--- config.mk ---
export PLATFORM = asap7
export DESIGN_NAME = debounce_scan_ctrl
export DESIGN_NICKNAME = d
export VERILOG_FILES = /design/src/rtl/debounce_scan_ctrl.sv
export SDC_FILE = /design/constraint.sdc
export NUM_CORES = 1
export LEC_CHECK = 0
export BUFFER_PORTS_ARGS = -buffer_cell BUFx2_ASAP7_75t_R
export CAP_MARGIN = 40
export CORE_MARGIN = 2.5
export CORE_UTILIZATION = 54
export CORNER = BC
export DETAILED_ROUTE_END_ITERATION = 10
export GPL_ROUTABILITY_DRIVEN = 0
export GPL_TIMING_DRIVEN = 0
export HOLD_SLACK_MARGIN = 8.0
export PLACE_DENSITY_LB_ADDON = 0.3
export SYNTH_ARGS = -nofsm -noshare
export SYNTH_HDL_FRONTEND = slang
export SYNTH_SLANG_ARGS = --single-unit
--- constraint.sdc ---
# times in ps, capacitances in fF
create_clock -name clk -period 220 [get_ports clk]
set_input_delay 22 -clock clk [delete_from_list [all_inputs] [get_ports clk]]
set_output_delay 22 -clock clk [all_outputs]
set_load 10 [all_outputs]
--- src/rtl/debounce_scan_ctrl.sv ---
// debounce_scan_ctrl: time-shared debouncer for NSW switch inputs.
// A round-robin scanner accepts a level change on one channel immediately,
// then holds off all channels for HOLD_CYCLES clocks while that channel's
// contacts settle. One shared timer replaces a counter per channel.
// Optional feature macro: DBSCAN_IRQ_EN adds irq_ack/irq, a sticky
// interrupt that sets on any accepted edge and clears on acknowledge.
module debounce_scan_ctrl #(
  parameter int NSW         = 4,
  parameter int HOLD_CYCLES = 1000000
) (
  input  logic                    clk,
  input  logic                    reset,
  input  logic [NSW-1:0]          sw,
  output logic [NSW-1:0]          db_level,
  output logic [NSW-1:0]          rise,
  output logic [NSW-1:0]          fall,
  output logic                    busy,
  output logic [$clog2(NSW)-1:0]  active_idx
`ifdef DBSCAN_IRQ_EN
  ,
  input  logic                    irq_ack,
  output logic                    irq
`endif
);

  localparam int TW = $clog2(HOLD_CYCLES);
  localparam int IW = $clog2(NSW);

  typedef enum logic {SCAN, HOLD} state_t;

  state_t          state;
  logic [NSW-1:0]  sync_a;
  logic [NSW-1:0]  sw_s;
  logic [IW-1:0]   ptr;
  logic [TW-1:0]   timer;

  // Next channel index in scan order, wrapping after the last channel.
  function automatic logic [IW-1:0] wrap_inc(input logic [IW-1:0] idx);
    if (idx == IW'(NSW - 1)) begin
      return '0;
    end
    return idx + 1'b1;
  endfunction

  // Two-flop synchroniser bringing the raw pins into the clk domain.
  always_ff @(posedge clk) begin
    if (reset) begin
      sync_a <= '0;
      sw_s   <= '0;
    end else begin
      sync_a <= sw;
      sw_s   <= sync_a;
    end
  end

  // Scan/hold controller: accept one change, then lock out for the hold time.
  always_ff @(posedge clk) begin
    if (reset) begin
      state      <= SCAN;
      ptr        <= '0;
      timer      <= '0;
      db_level   <= '0;
      rise       <= '0;
      fall       <= '0;
      busy       <= 1'b0;
      active_idx <= '0;
    end else begin
      rise <= '0;
      fall <= '0;
      case (state)
        SCAN: begin
          if (sw_s[ptr] != db_level[ptr]) begin
            db_level[ptr] <= sw_s[ptr];
            rise[ptr]     <= sw_s[ptr];
            fall[ptr]     <= ~sw_s[ptr];
            active_idx    <= ptr;
            timer         <= TW'(HOLD_CYCLES - 1);
            busy          <= 1'b1;
            state         <= HOLD;
          end else begin
            ptr <= wrap_inc(ptr);
          end
        end
        HOLD: begin
          if (timer == '0) begin
            busy  <= 1'b0;
            ptr   <= wrap_inc(active_idx);
            state <= SCAN;
          end else begin
            timer <= timer - 1'b1;
          end
        end
        default: begin
          state <= SCAN;
        end
      endcase
    end
  end

`ifdef DBSCAN_IRQ_EN
  // Sticky interrupt: set by a visible edge pulse, cleared by ack; set wins.
  always_ff @(posedge clk) begin
    if (reset) begin
      irq <= 1'b0;
    end else if ((|rise) || (|fall)) begin
      irq <= 1'b1;
    end else if (irq_ack) begin
      irq <= 1'b0;
    end
  end
`endif

endmodule
==> results of run 1 <==
[cells by family (layout without fill, tap and decap cells)]
logic type / count (synthesis) / in the layout / synth area share [%]
buf+inv: 48 / 108 / 8.214
simple gates: 103 / 103 / 29.05
xor+xnor: 2 / 2 / 0.9511
compound gates: 64 / 64 / 22.01
flops: 46 / 46 / 39.78
[power by group]
| group | total (mW) | switching, mW | internal, mW | leakage (nW) |
|---|---|---|---|---|
| Sequential | 0.482 | 0.0527 | 0.429 | 7.65 |
| Clock | 0.152 | 0.112 | 0.0408 | 0.397 |
| Combinational | 0.896 | 0.466 | 0.430 | 18.2 |
[cell usage after synthesis]
cell	count	share of area, %
OR4x1	5	1.5
NAND2x1	13	3.4
INVx1	32	4.2
OA33x2	1	0.43
BUFx4f	1	0.35
OAI22x1	2	0.86
XOR2x2	2	0.95
AND4x2	1	0.35
DFFHQNx1	46	40
OR2x2	6	1.6
OAI21x1	7	2.4
AO21x1	15	3.9
AO21x2	1	0.30
AOI21x1	10	3.5
AND5x1	3	1.0
OA21x2	8	2.4
AND4x1	9	2.7
AOI221x1	3	1.8
OA211x2	8	2.8
BUFx3	2	0.52
OR5x2	1	0.39
AOI211x1	2	1.0
OR3x1	7	1.8
AND3x2	1	0.30
BUFx6f	2	0.86
AND5x2	2	1.7
AND2x2	24	6.2
OA222x2	1	0.52
AO32x1	6	2.1
NOR2x1	13	3.4
INVx2	1	0.17
AND3x1	18	4.7
BUFx2	10	2.2
[critical path, cell delays in order (launching register included)]
cell,delay (ps)
DFFHQNx1,48
AND4x2,29
AND5x2,28
AOI21x1,12
OR5x2,43
BUFx3,17
OA211x2,25
OA21x2,17
[flip-flops by register name, indices dropped and copies added, names as in the netlist]
name	cells
active_idx	2
sync_a	4
ptr	2
sw_s	4
db_level	4
state	1
fall	4
rise	4
busy	1
timer	20
[per-layer routing]
metal / vias to the layer above / part of all wire [%] / GRT usage, %
M1: 1032 / - / -
M2: 1344 / 38 / 11.22
M3: 146 / 51 / 9.737
M4: 21 / 8.9 / 1.389
M5: 0 / 1.8 / 0.9761
M6: 0 / 0 / 0
M7: - / 0 / 0
[stage by stage]
| step | area, sq um | instances | power (mW) | setup slack, ps | hold slack (ps) |
|---|---|---|---|---|---|
| global route | 40.49 | 379 | 1.577 | -2.277 | 9.829 |
| CTS | 39.42 | 370 | 1.478 | 0.01427 | 10.77 |
| detailed placement | 36.84 | 339 | 1.263 | -15.33 | 33.27 |
| global placement | 36.84 | 339 | 1.257 | -16.35 | 32.94 |
| finish | 40.49 | 379 | 1.530 | 1.066 | 12.06 |
| floorplan | 33.75 | 263 | 1.180 | -2.442 | 24.15 |
[area by class of cell]
class                           instances  area, sq um
Fill cell                             311        18.71
Multi-Input combinational cell        169        17.79
Sequential cell                        46        13.47
Timing Repair Buffer                   52        4.112
Tap cell                               56        1.633
Inverter                               33        1.473
Buffer                                 15        1.400
Clock buffer                            5       0.3645
Clock inverter                          3       0.2479
[worst max-delay path by stage]
stage	cells past startpoint	to	startpoint
after global routing	7	timer[7]	timer[14]
final	7	timer[18]	timer[15]
after CTS	7	timer[14]	timer[4]
after floorplan	7	timer[6]	timer[12]
after detailed placement	7	timer[6]	timer[12]
after global placement	7	timer[14]	timer[1]
[placed cells by master (no fill, tap or decap), types with 3 or more instances in the layout]
master / count
BUFx2: 45
AND2x2: 23
OAI21x1: 7
DFFHQNx1: 42
OR2x2: 6
BUFx3: 22
BUFx6f: 3
INVx1: 32
AND5x2: 3
AOI21x1: 10
OR4x1: 5
AND4x1: 9
NOR2x1: 13
OR3x1: 7
INVx3: 3
DFFHQNx2: 4
AO32x1: 6
NAND2x1: 13
AOI221x1: 3
AO21x1: 15
OA21x2: 8
OA211x2: 8
AND3x1: 17
[timing repair]
action	4_1_cts	5_1_grt
gates cloned	1	0
resized for setup	4	6
endpoints found under the setup margin	17	13
endpoints found under the hold margin	5	0
hold buffers	9	0
setup buffers	13	9
pin swaps	2	6
==> run metrics, run 1 <==
critical path fanouts, max=4; Period minus WS final=between 200 and 250 ps; root buffer cell=BUFx2; Crit. End Element=flop; hold path endpoint=sync_a[0]; setup violators final=0; setup tns final=0 ps; Worst EP required=about 260 ps; HP Start=sw[0]; Worst R2R Setup Slack=roughly 1.1 ps; register area share after synthesis=39.78%; outcome=completed; DR WL M3=around 330 um; Distinct cells, synth=33; #FFs+latches synth=between 40 and 50; first-pass GRT wire length=roughly 1100 um; first drt pass iteration count=4; Initial Util=56.97%; Post-Syn Instances=approximately 260; Diodes inserted=0; Vias per Instance=between 6 and 7; fin crit share=between 90% and 100%; critical path type=reg -> reg; worst hold path class=in -> reg; Post-Syn Area=between 30 and 40 sq um; die width=roughly 13 um; WL M2=between 200 and 300 um; CTS Buffer Depth=2; Area Growth Syn to Fin=20.06%; clock-pin transition on the worst setup and hold timing paths=34 ps; Die Ht=around 13 um; relative slew slack=a little under nine tenths; port buffer count=20; maxcap violations=0; RSZ-0062 raised after global routing=yes; share of cells above drive strength 1=between 40% and 50%; Clock Skew=between 4 and 5 ps; DRC=0; total CTS buffers=5; number of global-route vias before repair=between 2,000 and 2,500; Final Hold Viols=0; Final #Nets=about 330; Least-Margin Pin Slew=47.95 ps; Sink Count=46; worst r2r src=timer[15]; total number of vias=2,543; Final Core Density=approximately 68%; final WL=roughly 660 um; Syn Nets=between 200 and 300; Initial DRC Count=67; Power Density=about 38,000 nW/um^2; hpwl dp=around 460 um; CTS tree=built; row count=28; post-DR wirelength/cell=roughly 1.7 um; Final Slew Violations=0; H-tree Lvls=2; Die Area=between 150 and 200 sq um; R2R cell count=7; Tot GR Track Use=between 4 and 5%; IO Pins=21; Worst R2R End=timer[18]; CP startpoint kind=flop; largest net degree at the start of global routing=16; Core Region=just under 60 sq um; fmax=between 4000 and 5000 MHz; Yosys warnings=1; WL M4=between 50 and 60 um; worst path arrival time=around 260 ps; number of routed nets with antenna violations=0; grt total ovfl=0; cell count of the worst hold path=4; P_leak=~26 nW; worst-skew pair later-pin latency=42 ps; worst vdd ir=around 9300 uV; syn avg cell area=approximately 0.13 sq um
No activity file was read; power rests on OpenSTA's default activity.
==> run 2: changes to the inputs <==
--- a/config.mk
+++ b/config.mk
@@ -13,3 +13,2 @@
 export DETAILED_ROUTE_END_ITERATION = 10
-export GPL_ROUTABILITY_DRIVEN = 0
 export GPL_TIMING_DRIVEN = 0
@@ -17,2 +16,3 @@
 export PLACE_DENSITY_LB_ADDON = 0.3
+export REMOVE_ABC_BUFFERS = 1
 export SYNTH_ARGS = -nofsm -noshare
--- a/constraint.sdc
+++ b/constraint.sdc
@@ -4,2 +4,2 @@
 set_output_delay 22 -clock clk [all_outputs]
-set_load 10 [all_outputs]
+set_load 2 [all_outputs]
==> run 2 against run 1 <==
The flow now finishes with violations (negative setup slack). Critical path type unchanged. Critical path depth unchanged. Largest power group unchanged. Worst setup slack got worse by 3.8 ps. Design area decreased by 1.5%. Sequential power increased by 1%. Non-clock buffer count decreased by 10.
==> run metrics, run 2 (synthesis gave the netlist of run 1 again) <==
CTS Buffer Depth=2 (unchanged); worst hold path class=in -> reg; maxcap violations=0 (unchanged); most common cell after layout, fill and taps aside=DFFHQNx1; H-tree Lvls=2 (unchanged); Switching Share=38.84% (-2.4 points); port buffer count=20 (unchanged); Worst R2R Setup Slack=-3 ps (-4 ps); power share of the clock group=11.8% (+1.8 points); first-pass GRT wire length=999 um (-6.5%); critical path type=reg -> reg; critical path fanouts, max=9 (+5); worst path cell trace=AND2x2 > AO21x1 > AND4x1 > OR5x2 > BUFx6f > OA222x2 > NOR2x1; Core Region=59.19 sq um (unchanged); setup tns final=-6.552 ps (-6.552 ps); Critical Path Max Stage Delay=59 ps (+11 ps); Worst Setup EP=timer[7]; die width=12.90 um (unchanged); Diodes inserted=0 (unchanged); final WL=624 um (-5.6%); worst path arrival time=254 ps (-8 ps); Area after DPL=35.50 sq um (-3.6%); relative slew slack=56.11% (-29 points); clock-pin transition on the worst setup and hold timing paths=33 ps (about the same); Worst path depth=7 (unchanged); post-DR wirelength/cell=1.691 um (-3.0%); Die Area=166.5 sq um (unchanged); outcome=finished, violations left; P_sw=0.5832 mW (-7.4%); fmax=4490 MHz (-1.7%); Final #Nets=318 (-3.0%); R2R cell count=7 (unchanged); first drt pass iteration count=3 (-1); IO Pins=21 (unchanged); Clock Skew=5.081 ps (+1.059 ps); total number of vias=2,500 (-1.7%); CTS tree=built; root buffer cell=BUFx2; Power Density=37,670 nW/um^2 (-0.29%); Die Ht=12.90 um (unchanged); Largest register FFs=20 (unchanged); Least-Margin Pin Slew=140.5 ps (+92.51 ps); Final Core Density=67.34% (-1.1 points); largest net degree at the start of global routing=31 (+15); setup violators final=4 (+4); failing checks=negative setup slack; Final Hold Viols=0 (unchanged); grt total ovfl=0 (unchanged); share of cells above drive strength 1=41.21% (-1.5 points); worst-skew pair later-pin latency=42 ps (about the same); Sink Count=46 (unchanged); CP startpoint kind=flop; Crit. End Element=flop; worst vdd ir=7947 uV (-15%); fraction of power consumed by sequential logic=32.4% (+0.9 points); Vias per Instance=6.775 (+0.97%); Area Growth Syn to Fin=18.20%; Placer Congestion=0.5501; DRC=0 (unchanged); worst r2r src=ptr[1]; Internal=0.9185 mW (+2.1%); Critical path origin=ptr[1]; Top reg by flops=timer; Initial Util=56.97% (unchanged); row count=28 (unchanged); RSZ-0062 raised after global routing=yes; Tot GR Track Use=4.555% (-0.28 points); Top delay family on crit path=simple AND/OR/NAND/NOR gates; Period minus WS final=222.7 ps (+3.773 ps); number of routed nets with antenna violations=0 (unchanged); Hold Slack=12.96 ps (+0.8993 ps); fin crit share=101.2% (+1.7 points); Initial DRC Count=40 (-40%); hpwl dp=393.6 um (-15%); total CTS buffers=5 (unchanged); P_leak=26.04 nW (-0.77%); Final Slew Violations=0 (unchanged); worst setup margin=-2.707 ps (-3.773 ps); CP Buf/Inv Count=1 (unchanged); most frequent cells in the layout=DFFHQNx1, BUFx2, INVx1, AND2x2, BUFx3; Logic pwr share=55.8% (-2.7 points); number of global-route vias before repair=2,126 (-6.1%); Worst EP required=251 ps (-12 ps); slowest CP cell=DFFHQNx2; design area=39.86 sq um (-1.5%); Pwr Total=1.502 mW (-1.8%); Worst R2R End=timer[7]
run 2: metrics by stage:
| step | setup slack [ps] | std cells |
|---|---|---|
| after floorplan | -49.18 | 248 |
| after global placement | -86.01 | 324 |
| after detailed placement | -87.33 | 324 |
| after CTS | 0.3075 | 362 |
| after global routing | -6.668 | 369 |
| final | -2.707 | 369 |
run 2: worst min-delay path by stage:
| stage | startpoint | to | slack (ps) | cells after the start |
|---|---|---|---|---|
| floorplan | reset | busy | 17 | 1 |
| global placement | sync_a[1] | sw_s[1] | 33 | 1 |
| detailed placement | sync_a[3] | sw_s[3] | 33 | 1 |
| CTS | sw[1] | sync_a[1] | 12 | 4 |
| global route | sw[3] | sync_a[3] | 12 | 4 |
| finish | sw[1] | sync_a[1] | 13 | 4 |
run 2: what timing repair did:
item                                    in CTS  in global routing
pin swaps                                    7                  0
setup buffers                               21                  7
endpoints found under the setup margin      34                 18
hold buffers                                 9                  0
gates resized for setup                      9                  2
endpoints found under the hold margin        5                  0
run 2: power groups by stage:
| stage | registers, mW | clock network, mW | logic, mW |
|---|---|---|---|
| 2_1_floorplan | 0.529 | 0 | 0.569 |
| 3_3_place_gp | 0.542 | 0 | 0.633 |
| 3_5_place_dp | 0.542 | 0 | 0.635 |
| 4_1_cts | 0.496 | 0.179 | 0.792 |
| 5_1_grt | 0.490 | 0.188 | 0.871 |
| 6_report | 0.487 | 0.178 | 0.837 |
run 2: area by class of cell:
type	instances	area (sq um)
inverter	33	1.487
multi-input combinational	169	17.66
timing repair buffer	57	4.811
tap	56	1.633
sequential	46	13.50
clock inverter	1	0.1021
fill	311	19.33
clock buffer	7	0.6707
run 2: tightest hold or removal path: cells and delay by family:
family	cells	cell delay [ps]
buffers and inverters	3	34
and+or+nand+nor	1	12
run 2: routing by layer:
layer / vias to the layer above / track usage [%] / routed length, um
M1: 1012 / - / -
M3: 160 / 8.534 / 289
M2: 1312 / 10.80 / 248
M5: 0 / 0.9761 / 11
M6: 0 / 0 / 0
M7: - / 0 / 0
M4: 16 / 1.820 / 75
==> run 3: changes to the inputs <==
==> constraint.sdc (replaced) <==
# times in ps, capacitances in fF
create_clock -name clk -period 220 [get_ports clk]
set_input_delay 33 -clock clk [delete_from_list [all_inputs] [get_ports clk]]
set_output_delay 33 -clock clk [all_outputs]
set_load 2 [all_outputs]
==> run 3 against run 2 <==
Critical endpoint unchanged. Final cell count fell by 1.4%. Non-clock buffer count fell by 5. Register-to-register slack barely moved. The run still ends with negative setup slack unresolved. Via count fell by 2.6%. Largest cell class unchanged. Critical path type unchanged. Worst setup slack improved by 1.2 ps.
==> run metrics, run 3 (synthesis gave the netlist of run 1 again) <==
outcome=finished, violations left; failing checks=negative setup slack; RSZ-0062 raised after global routing=yes; Pwr Total=1.499 mW (-0.20%); CP startpoint kind=flop; H-tree Lvls=2 (unchanged); Die Area=166.5 sq um (unchanged); most common cell after layout, fill and taps aside=DFFHQNx1; relative slew slack=56.88% (+0.77 points); Final Hold Viols=0 (unchanged); Initial Util=56.97% (unchanged); fin crit share=100.7% (-0.53 points); total number of vias=2,434 (-2.6%); Initial DRC Count=60 (+50%); Least-Margin Pin Slew=138.0 ps (-2.463 ps); post-DR wirelength/cell=1.692 um (about the same); Internal=0.9170 mW (-0.16%); IO Pins=21 (unchanged); Clock Skew=5.081 ps (-0.0001100 ps); maxcap violations=0 (unchanged); critical path fanouts, max=9 (unchanged); power share of the clock group=11.8% (about the same); Worst R2R Setup Slack=-2 ps (about the same); Diodes inserted=0 (unchanged); die width=12.90 um (unchanged); P_sw=0.5817 mW (-0.26%); Sink Count=46 (unchanged); Worst EP required=251 ps (about the same); Area Growth Syn to Fin=17.12%; Tot GR Track Use=4.522% (-0.033 points); Die Ht=12.90 um (unchanged); share of cells above drive strength 1=40.26% (-0.95 points); final WL=616 um (-1.3%); first-pass GRT wire length=992 um (-0.70%); CTS tree=built; worst path arrival time=252 ps (about the same); row count=28 (unchanged); Logic pwr share=55.7% (about the same); port buffer count=20 (unchanged); Final #Nets=313 (-1.6%); Placer Congestion=0.5501 (unchanged); hpwl dp=393.6 um (unchanged); clock-pin transition on the worst setup and hold timing paths=33 ps (about the same); critical path type=reg -> reg; setup violators final=3 (-1); root buffer cell=BUFx2; Crit. End Element=flop; fraction of power consumed by sequential logic=32.5% (about the same); Final Slew Violations=0 (unchanged); setup tns final=-3.842 ps (+2.710 ps); grt total ovfl=0 (unchanged); Largest register FFs=20 (unchanged); fmax=4514 MHz (+0.53%); worst vdd ir=7930 uV (-0.21%); worst setup margin=-1.534 ps (+1.173 ps); Core Region=59.19 sq um (unchanged); worst hold path class=in -> reg; first drt pass iteration count=3 (unchanged); most frequent cells in the layout=DFFHQNx1, INVx1, BUFx2, AND2x2, BUFx3; total CTS buffers=5 (unchanged); worst-skew pair later-pin latency=42 ps (about the same); Vias per Instance=6.687 (-1.3%); number of routed nets with antenna violations=0 (unchanged); P_leak=25.82 nW (-0.84%); Switching Share=38.81% (about the same); number of global-route vias before repair=2,103 (-1.1%); Period minus WS final=221.5 ps (-1.173 ps); Top reg by flops=timer; Power Density=37,950 nW/um^2 (+0.72%); DRC=0 (unchanged); pre-CTS setup slack=-87.33 ps (unchanged); CTS Buffer Depth=2 (unchanged); Hold Slack=12.25 ps (-0.7041 ps); largest net degree at the start of global routing=31 (unchanged)
-- run 3: changes by cell type in the layout (fill, tap and decap cells not counted) --
cell   change
BUFx2      -5
-- run 3: stage by stage --
step                      std cells  utilization, %  area [sq um]
after global routing            364           66.72         39.50
after CTS                       357           65.54         38.80
after global placement          324           59.98         35.50
final                           364           66.72         39.50
after detailed placement        324           59.98         35.50
after floorplan                 248               -         32.41
-- run 3: path summary, 6_finish.rpt --
check            start         to  cells after the start
max             ptr[1]   timer[7]                      7
min              sw[3]  sync_a[3]                      3
max reg2reg     ptr[1]   timer[7]                      7
min reg2reg  sync_a[1]    sw_s[1]                      1
-- run 3: metal layers --
layer  vias up  wire, um  part of all wire, %  global-route usage, %
M7           -         0                    0                      0
M6           0         0                    0                      0
M5           0        11                  1.8                 0.9761
M4          15        73                   12                  1.772
M3         137       286                   46                  8.370
M2        1280       244                   40                  10.86
M1        1002         -                    -                      -
-- run 3: what timing repair did --
item / 4_1_cts / 5_1_grt
setup endpoints to repair: 34 / 18
pin swaps: 7 / 0
hold buffers: 4 / 0
hold endpoints to repair: 4 / 0
setup buffers: 21 / 7
resized for setup: 9 / 2
-- run 3: critical path: stages (launching register included) --
cell      delay (ps)
DFFHQNx2          59
AND2x2            23
AO21x1            20
AND4x1            16
OR5x2             42
BUFx6f            18
OA222x2           22
NOR2x1             7
-- run 3: area by class of cell --
| type | count | area (sq um) |
|---|---|---|
| clock buffer | 7 | 0.6707 |
| clock inverter | 1 | 0.1021 |
| fill | 320 | 19.70 |
| inverter | 33 | 1.487 |
| multi-input combinational | 169 | 17.66 |
| sequential | 46 | 13.50 |
| tap | 56 | 1.633 |
| timing repair buffer | 52 | 4.447 |
-- run 3: power groups by stage --
stage / clock network [mW] / registers, mW / logic, mW
floorplan: 0 / 0.529 / 0.569
global placement: 0 / 0.542 / 0.633
detailed placement: 0 / 0.542 / 0.635
CTS: 0.179 / 0.496 / 0.790
global route: 0.188 / 0.490 / 0.869
finish: 0.178 / 0.487 / 0.834
